[src/rtl/rv32i_writeback.sv]
// RV32I writeback stage: commits ALU results and load data into the 32x32 register file.
// Optional macro WB_INSTRET_EN adds a 64-bit retired-instruction counter output o_instret.
`ifndef EXCEPTION_WIDTH
`define EXCEPTION_WIDTH 4
`endif

module rv32i_writeback #(
   parameter int unsigned LOAD_TIMEOUT = 255
) (
   input  logic                        i_clk,
   input  logic                        i_rst,
   input  logic                        i_ce,
   input  logic                        i_stall,
   input  logic                        i_flush,
   input  logic                        i_wr_rd,
   input  logic                        i_rd_valid,
   input  logic [4:0]                  i_rd_addr,
   input  logic [31:0]                 i_rd,
   input  logic [`EXCEPTION_WIDTH-1:0] i_exception,
   input  logic                        i_is_load,
   input  logic [2:0]                  i_funct3,
   input  logic [1:0]                  i_addr_lsb,
   input  logic                        i_mem_ack,
   input  logic [31:0]                 i_mem_rdata,
   input  logic [4:0]                  i_rs1_addr,
   input  logic [4:0]                  i_rs2_addr,
   output logic [31:0]                 o_rs1_data,
   output logic [31:0]                 o_rs2_data,
   output logic                        o_stall_from_wb,
   output logic                        o_retire,
   output logic                        o_load_err
`ifdef WB_INSTRET_EN
   ,
   output logic [63:0]                 o_instret
`endif
);

   localparam int unsigned CNT_W = 16;
   localparam logic [CNT_W-1:0] TMO_LAST = CNT_W'(LOAD_TIMEOUT - 1);

   typedef enum logic [0:0] {IDLE, WAIT_LOAD} state_t;

   state_t           state;
   logic [CNT_W-1:0] tmo_cnt;
   logic [4:0]       ld_rd;
   logic [2:0]       ld_funct3;
   logic [1:0]       ld_lsb;
   logic [31:0]      regs [32];

   logic             accept_c;
   logic             wr_en_c;
   logic [4:0]       wr_addr_c;
   logic [31:0]      wr_data_c;
   logic [7:0]       ld_byte_c;
   logic [15:0]      ld_half_c;
   logic [31:0]      ld_data_c;

   assign accept_c = (state == IDLE) & i_ce & ~i_stall & ~i_flush
                     & (i_exception == `EXCEPTION_WIDTH'(0));
   assign o_stall_from_wb = (state == WAIT_LOAD);

   // Load data alignment and sign/zero extension
   always_comb begin
      ld_byte_c = i_mem_rdata[7:0];
      case (ld_lsb)
         2'd1:    ld_byte_c = i_mem_rdata[15:8];
         2'd2:    ld_byte_c = i_mem_rdata[23:16];
         2'd3:    ld_byte_c = i_mem_rdata[31:24];
         default: ld_byte_c = i_mem_rdata[7:0];
      endcase
      ld_half_c = ld_lsb[1] ? i_mem_rdata[31:16] : i_mem_rdata[15:0];
      case (ld_funct3)
         3'b000:  ld_data_c = {{24{ld_byte_c[7]}}, ld_byte_c};
         3'b001:  ld_data_c = {{16{ld_half_c[15]}}, ld_half_c};
         3'b100:  ld_data_c = {24'd0, ld_byte_c};
         3'b101:  ld_data_c = {16'd0, ld_half_c};
         default: ld_data_c = i_mem_rdata;
      endcase
   end

   // Single write port shared by ALU commits and load returns
   always_comb begin
      wr_en_c   = 1'b0;
      wr_addr_c = i_rd_addr;
      wr_data_c = i_rd;
      if (accept_c && !i_is_load && i_wr_rd && i_rd_valid) begin
         wr_en_c = (i_rd_addr != 5'd0);
      end else if (state == WAIT_LOAD && i_mem_ack && !i_flush) begin
         wr_en_c   = (ld_rd != 5'd0);
         wr_addr_c = ld_rd;
         wr_data_c = ld_data_c;
      end
   end

   always_ff @(posedge i_clk or posedge i_rst) begin
      if (i_rst) begin
         for (int i = 0; i < 32; i++) regs[i] <= '0;
      end else if (wr_en_c) begin
         regs[wr_addr_c] <= wr_data_c;
      end
   end

   // Read ports with same-cycle write bypass; x0 is hardwired to zero
   always_comb begin
      o_rs1_data = regs[i_rs1_addr];
      if (i_rs1_addr == 5'd0)                          o_rs1_data = '0;
      else if (wr_en_c && (wr_addr_c == i_rs1_addr))   o_rs1_data = wr_data_c;
      o_rs2_data = regs[i_rs2_addr];
      if (i_rs2_addr == 5'd0)                          o_rs2_data = '0;
      else if (wr_en_c && (wr_addr_c == i_rs2_addr))   o_rs2_data = wr_data_c;
   end

   // Commit / load-wait state machine; flush beats ack, ack beats timeout
   always_ff @(posedge i_clk or posedge i_rst) begin
      if (i_rst) begin
         state      <= IDLE;
         tmo_cnt    <= '0;
         ld_rd      <= '0;
         ld_funct3  <= '0;
         ld_lsb     <= '0;
         o_retire   <= 1'b0;
         o_load_err <= 1'b0;
      end else begin
         o_retire   <= 1'b0;
         o_load_err <= 1'b0;
         case (state)
            IDLE: begin
               if (accept_c) begin
                  if (i_is_load) begin
                     state     <= WAIT_LOAD;
                     ld_rd     <= i_rd_addr;
                     ld_funct3 <= i_funct3;
                     ld_lsb    <= i_addr_lsb;
                     tmo_cnt   <= '0;
                  end else begin
                     o_retire <= 1'b1;
                  end
               end
            end
            WAIT_LOAD: begin
               if (i_flush) begin
                  state <= IDLE;
               end else if (i_mem_ack) begin
                  state    <= IDLE;
                  o_retire <= 1'b1;
               end else if (tmo_cnt == TMO_LAST) begin
                  state      <= IDLE;
                  o_load_err <= 1'b1;
               end else begin
                  tmo_cnt <= tmo_cnt + CNT_W'(1);
               end
            end
            default: state <= IDLE;
         endcase
      end
   end

`ifdef WB_INSTRET_EN
   always_ff @(posedge i_clk or posedge i_rst) begin
      if (i_rst)         o_instret <= '0;
      else if (o_retire) o_instret <= o_instret + 64'd1;
   end
`endif

endmodule

[config.mk]
export PLATFORM = ihp-sg13g2
export DESIGN_NAME = rv32i_writeback
export DESIGN_NICKNAME = d
export VERILOG_FILES = /design/src/rtl/rv32i_writeback.sv
export SDC_FILE = /design/constraint.sdc
export NUM_CORES = 2
export LEC_CHECK = 0
export ABC_AREA = 1
export BUFFER_PORTS_ARGS = -buffer_cell sg13g2_buf_2
export CORE_AREA = 35 35 619 389
export CTS_BUF_LIST = sg13g2_buf_8
export DETAILED_ROUTE_END_ITERATION = 10
export DIE_AREA = 0 0 654 424
export GPL_TIMING_DRIVEN = 0
export PLACE_DENSITY = 0.74
export SLEW_MARGIN = 20
export SYNTH_ARGS = -nofsm -noshare
export SYNTH_HDL_FRONTEND = slang
export SYNTH_SLANG_ARGS = --single-unit
[constraint.sdc]
create_clock -name i_clk -period 25.5 [get_ports i_clk]
set_input_delay 5.1 -clock i_clk [delete_from_list [all_inputs] [get_ports i_clk]]
set_output_delay 5.1 -clock i_clk [all_outputs]
set_load 0.005 [all_outputs]
After elaboration in Yosys (flattened, before gate mapping) --
Cells that the tools add are included.
Storage, ports and cells: register bits 1053, latch bits 0, bits in writable memories 0, memory bits (read-only) 0, input bits 97, output and inout port bits 67, memories 0
Cells by class: $add $sub $neg 1, $mul 0, divide/modulo/power cells 0, magnitude comparators 4, equal/unequal tests 14, shift-type cells 0, mux-type cells 43, bitwise gates (word level) 10, reduce and logical (&&, ||, !) cells 18
Operator list (count):
- $bwmux 1024 | 1
- $mux 32 | 11
- $bmux 32 s5 | 2
- $demux 32 s5 | 1
- $pmux 32 s4 | 1
- $mux 16 | 6
- $pmux 16 s2 | 1
- $pmux 8 s3 | 1
- $ge 6x6->1 const B | 3
- $not 5->6 | 3
- $add 16x1->16 const B | 1
- $eq 16x8->1 const B | 1
- $mux 1 | 15
- $eq 5x5->1 | 2
- $logic_not 5->1 | 2
- $mux 5 | 2
- $ne 2x2->1 const B | 5
- $reduce_bool 5->1 | 2
- $logic_and 1x1->1 | 8
- $eq 3x3->1 const B | 2
- $lt 6x1->1 const B | 1
- $reduce_and 5->1 | 1
- $and 1x1->1 | 4
- $eq 2x2->1 const B | 2
- other kinds (8) | 12

Depth between registers and ports, before layout --
depth after elaboration 15, gate-level depth with buffers 17, mapped depth without buffers 13

Worst setup path after synthesis --
OpenSTA, ideal clock, no wires.
kind input -> output, start point in i_flush, end point out o_rs2_data[26], arrival time 6261 ps, slack 14139 ps, stages 15, cells stage by stage inv_1 nand3_1 buf_4 buf_16 o21ai_1 buf_8 xnor2_1 nand2_2 a21oi_2 nand2_2 buf_4 buf_16 buf_16 nand2_2 nand2_2
On the way: cells in the longest elaborated chain, start to end 11
RTL lines:
- start: declaration | RTL line 14 | input logic i_flush,
- $not 1->1 | RTL line 58 | assign accept_c = (state == IDLE) & i_ce & ~i_stall & ~i_flush
- $and 1x1->1 (2 in series) | RTL line 58
- $logic_and 1x1->1 (3 in series) | RTL line 86 | if (accept_c && !i_is_load && i_wr_rd && i_rd_valid) begin
- $mux 5 | RTL line 86
- $eq 5x5->1 | RTL line 110 | else if (wr_en_c && (wr_addr_c == i_rs2_addr)) o_rs2_data = wr_data_c;
- $logic_and 1x1->1 | RTL line 110
- $mux 32 * | RTL line 110
- $mux 32 * | RTL line 109 | if (i_rs2_addr == 5'd0) o_rs2_data = '0;
- end: declaration | RTL line 28 | output logic [31:0] o_rs2_data,
Every way passes the cells marked *; elsewhere a longest branch is shown, timed or not.

Worst setup path after layout --
start point in i_rs2_addr[0], end point out o_rs2_data[10]
On the way: cells in the longest elaborated chain, start to end 6
RTL lines:
- start: declaration | RTL line 26 | input logic [4:0] i_rs2_addr,
- $not 5->6 (not written as such) | RTL line 108 | o_rs2_data = regs[i_rs2_addr];
- $bmux 32 s5 | RTL line 108
- $mux 32 (not written as such) (2 in series) | RTL line 108
- $mux 32 | RTL line 110
- $mux 32 * | RTL line 109
Every way passes the cells marked *; elsewhere a longest branch is shown, timed or not. The select of a mux whose other input is x is not followed.

==> insert_results.sql <==
INSERT INTO impl_metrics (metric_group, metric, value, unit) VALUES
('setup_path', 'nature_of_the_critical_path_endpoint', 'primary output', ''),
('timing', 'maxSlewViolCount', '0', ''),
('timing', 'final.min_clock_period', '14.64', 'ns'),
('setup_path', 'critical_path.reg2reg.endpoint', 'regs[607]$_DFFE_PP0P_', ''),
('job', 'maxCapViolations', '0', ''),
('synth', 'synth.area.top_cells', 'sg13g2_dfrbpq_1 (45%), sg13g2_a21oi_1 (9.0%), sg13g2_o21ai_1 (8.3%)', ''),
('synth', 'mean_instance_size_in_the_synthesized_netlist', '14.5', 'um2'),
('clock_tree', 'cts.repair_timing.setup_buffer_count', '0', ''),
('clock_tree', 'clkSinkCount', '1021', ''),
('clock_tree', 'clkLatencyLatePin', '0.52', 'ns'),
('setup_path', 'arrival', '9.54', 'ns'),
('route', 'total_wirelength_of_the_detailed_routed_design', '635', 'mm'),
('power_and_ir_drop', 'switching_share', '23.7', '%'),
('clock_tree', 'tritoncts', 'done', ''),
('layout', 'area.growth.synth_to_final', '10.5', '%'),
('timing', 'timing.final.ws_setup', '10.86', 'ns'),
('timing', 'max_slew_margin', '62.2', '%'),
('clock_tree', 'cts-buffers-inserted', '177', ''),
('global_route', 'gr-usage-all-layers', '28.2', '%'),
('timing', 'fin_crit_sh', '57.4', '%'),
('die', 'start_util', '55.2', '%'),
('setup_path', 'reg2regPathDepth', '20', ''),
('setup_path', 'reg2reg_setup_slack', '22.07', 'ns'),
('timing', 'max_clock_freq', '68.3', 'MHz'),
('synth', 'synth.largest_area_cell', 'sg13g2_dfrbpq_1', ''),
('timing', 'worstMarginPinSlew', '0.948', 'ns'),
('min_path', 'min_to', 'ld_rd[4]$_DFFE_PP0P_', ''),
('global_route', 'grt_max_degree', '17', ''),
('global_route', 'grt_remaining_overflow', '0', ''),
('global_route', 'grt_pass1_vias', '69000', ''),
('route', 'drt-vias-per-instance', '8.88', ''),
('min_path', 'min-delay-start', 'ld_rd[4]$_DFFE_PP0P_', ''),
('power_and_ir_drop', 'p_seq_share', '59.4', '%'),
('synth', 'dominantRegCellSynth', 'sg13g2_dfrbpq_1', ''),
('setup_path', 'r2r-start', 'o_stall_from_wb$_DFF_PP0_', ''),
('synth', 'synth_mux_area_share', '1.73', '%'),
('min_path', 'hp-class', 'flop to flop', ''),
('min_path', 'hold_depth', '2', ''),
('route', 'metal4WireLength', '115', 'mm'),
('timing', 'fanout_violations', '2', ''),
('setup_path', 'worst_setup_sp_type', 'primary input', ''),
('die', 'fp.dieArea', '0.277', 'mm2'),
('placement', 'placed_area', '0.120', 'mm2'),
('timing', 'finClkSkew', '0.0264', 'ns'),
('setup_path', 'worstSetupPathType', 'primary input to primary output', ''),
('power_and_ir_drop', 'share_clk_of_total_power', '27.3', '%'),
('setup_path', 'worstPathMaxFanout', '8', ''),
('placement', 'gp_congestion', '0.798', ''),
('route', 'firstDrtPassIters', '10', ''),
('power_and_ir_drop', 'power.internal', '0.00274', 'W'),
('synth', 'sequential_to_total_area_share_from_yosys_stat', '44.7', '%'),
('synth', 'synth-compound-area-share', '23.5', '%'),
('timing', 'final-hold-violation-count', '0', ''),
('setup_path', 'timing.critical_path.required', '20.40', 'ns'),
('synth', 'synthSimpleGateAreaFrac', '17.6', '%'),
('timing', 'timing.hold.ws', '0.290', 'ns'),
('clock_tree', 'postCtsHoldBufs', '0', ''),
('synth', 'syn-instance-count', '7701', ''),
('status', 'outcome', 'finished with violations', ''),
('status', 'failing_checks', 'max-fanout violations', ''),
('placement', 'buffer_ports.inserted', '154', ''),
('power_and_ir_drop', 'power_per_cell_area', '29.0', 'mW/mm2'),
('synth', 'synth.top_cell.area_share', '44.7', '%'),
('power_and_ir_drop', 'switching_power', '0.000851', 'W'),
('timing', 'rsz0062_at_grt', 'no', ''),
('layout', 'post_route_cells_drive_above_1_share', '14.1', '%'),
('placement', 'pre_cts_ws', '11.51', 'ns'),
('die', 'rows', '92', ''),
('die', 'tapcell.inserted', '0', ''),
('die', 'ios', '164', ''),
('route', 'drcViolationCount', '0', '');
cell usage after synthesis, types with 156 or more instances:
| cell type | count |
|---|---|
| sg13g2_a21oi_1 | 1116 |
| sg13g2_dfrbpq_1 | 1021 |
| sg13g2_o21ai_1 | 1021 |
| sg13g2_nand2_1 | 982 |
| sg13g2_nor2_1 | 818 |
| sg13g2_inv_1 | 560 |
| sg13g2_nand3_1 | 326 |
| sg13g2_a22oi_1 | 306 |
| sg13g2_buf_2 | 283 |
| sg13g2_a21oi_2 | 200 |
| sg13g2_buf_8 | 177 |
| sg13g2_buf_1 | 164 |
| sg13g2_nand2b_1 | 156 |
worst max path at each step:
stage                  startpoint                  endpoint  slack (ns)
finish              i_rs2_addr[0]            o_rs2_data[10]       10.86
global route        i_rs2_addr[0]             o_rs2_data[4]       11.51
CTS                 i_rs2_addr[0]            o_rs2_data[14]       11.50
detailed placement  i_rs2_addr[0]            o_rs2_data[14]       11.51
global placement            i_rst     regs[966]$_DFFE_PP0P_       -4.40
floorplan                   i_rst  ld_funct3[0]$_DFFE_PP0P_        3.10
cell type report:
type,instances,area (um2)
clock buffer,178,4200
buffer,762,10300
inverter,608,3520
timing repair buffer,1002,7550
sequential,1021,50000
multi-input combinational,5310,48100
fill,10800,79200
antenna,11,59.9
cells in the final DEF, fill, tap and decap left out:
master and count:
sg13g2_nand4_1 12, sg13g2_nor2_1 818, sg13g2_a21oi_1 1116, sg13g2_a21o_1 40
sg13g2_inv_4 26, sg13g2_nand2_1 982, sg13g2_mux2_1 107, sg13g2_buf_8 355
sg13g2_buf_16 13, sg13g2_nor3_2 9, sg13g2_inv_8 3, sg13g2_nor3_1 37
sg13g2_nor2b_2 2, sg13g2_buf_4 125, sg13g2_a22oi_1 306, sg13g2_a21oi_2 200
sg13g2_nand2b_1 156, sg13g2_and2_1 11, sg13g2_o21ai_1 1021, sg13g2_dfrbpq_1 1021
sg13g2_nand3b_1 21, sg13g2_buf_1 1012, sg13g2_xnor2_1 7, sg13g2_nand3_1 326
sg13g2_buf_2 437, sg13g2_nor4_1 4, sg13g2_nor2_2 9, sg13g2_inv_2 19
sg13g2_nand2_2 55, sg13g2_nor2b_1 56, sg13g2_a221oi_1 15, sg13g2_antennanp 11
sg13g2_inv_1 560
cells by family (layout without fill, tap and decap cells):
| logic type | count (synthesis) | after routing |
|---|---|---|
| AOI/OAI and AO/OA | 2698 | 2698 |
| and+or+nand+nor | 2498 | 2498 |
| buffers and inverters | 1370 | 2550 |
| DFF | 1021 | 1021 |
| muxes | 107 | 107 |
| xor gates and xnor gates | 7 | 7 |
| other | 0 | 11 |
power by group through the flow:
stage / Combinational, W / Sequential, W / Clock (W)
floorplan: 0.000161 / 0.00227 / 0
global placement: 0.000350 / 0.00232 / 0
detailed placement: 0.000412 / 0.00216 / 0
CTS: 0.000413 / 0.00214 / 0.000940
global route: 0.000415 / 0.00213 / 0.00100
finish: 0.000477 / 0.00213 / 0.000982
state kept, by name (all words and copies together), names as in the netlist:
register / count
ld_funct3: 3
ld_lsb: 2
ld_rd: 5
o_load_err: 1
o_retire: 1
o_stall_from_wb: 1
regs: 992
tmo_cnt: 16
routing by layer:
metal | global-route usage (%) | vias up
Metal3 | 41.7 | 10400
Metal1 | - | 29000
Metal2 | 39.1 | 32900
Metal4 | 12.2 | 6649
Metal5 | 18.6 | -
worst max-delay path, stage by stage:
cell	delay (ns)
sg13g2_buf_2	0.13
sg13g2_buf_8	0.11
sg13g2_buf_1	0.34
sg13g2_inv_1	0.32
sg13g2_nor2_1	0.11
sg13g2_buf_4	0.18
sg13g2_buf_1	0.52
sg13g2_buf_8	0.25
sg13g2_buf_1	0.59
sg13g2_buf_2	0.38
sg13g2_buf_1	0.43
sg13g2_a21oi_1	0.17
sg13g2_nand3_1	0.10
sg13g2_nand3_1	0.25
sg13g2_nand4_1	0.12
sg13g2_nor2_1	0.06
sg13g2_nor2_2	0.19
sg13g2_buf_2	0.14
per-stage QoR:
| stage | instances | util, % | TNS, ns |
|---|---|---|---|
| after global routing | 8891 | 61.0 | 0 |
| after CTS | 8881 | 60.9 | 0 |
| after detailed placement | 8703 | 58.9 | 0 |
| after global placement | 7855 | 55.8 | -3556.89 |
| final | 8892 | 61.0 | 0 |
| after floorplan | 7701 | - | 0 |
Note: power is estimated with default switching activity, not from simulation.
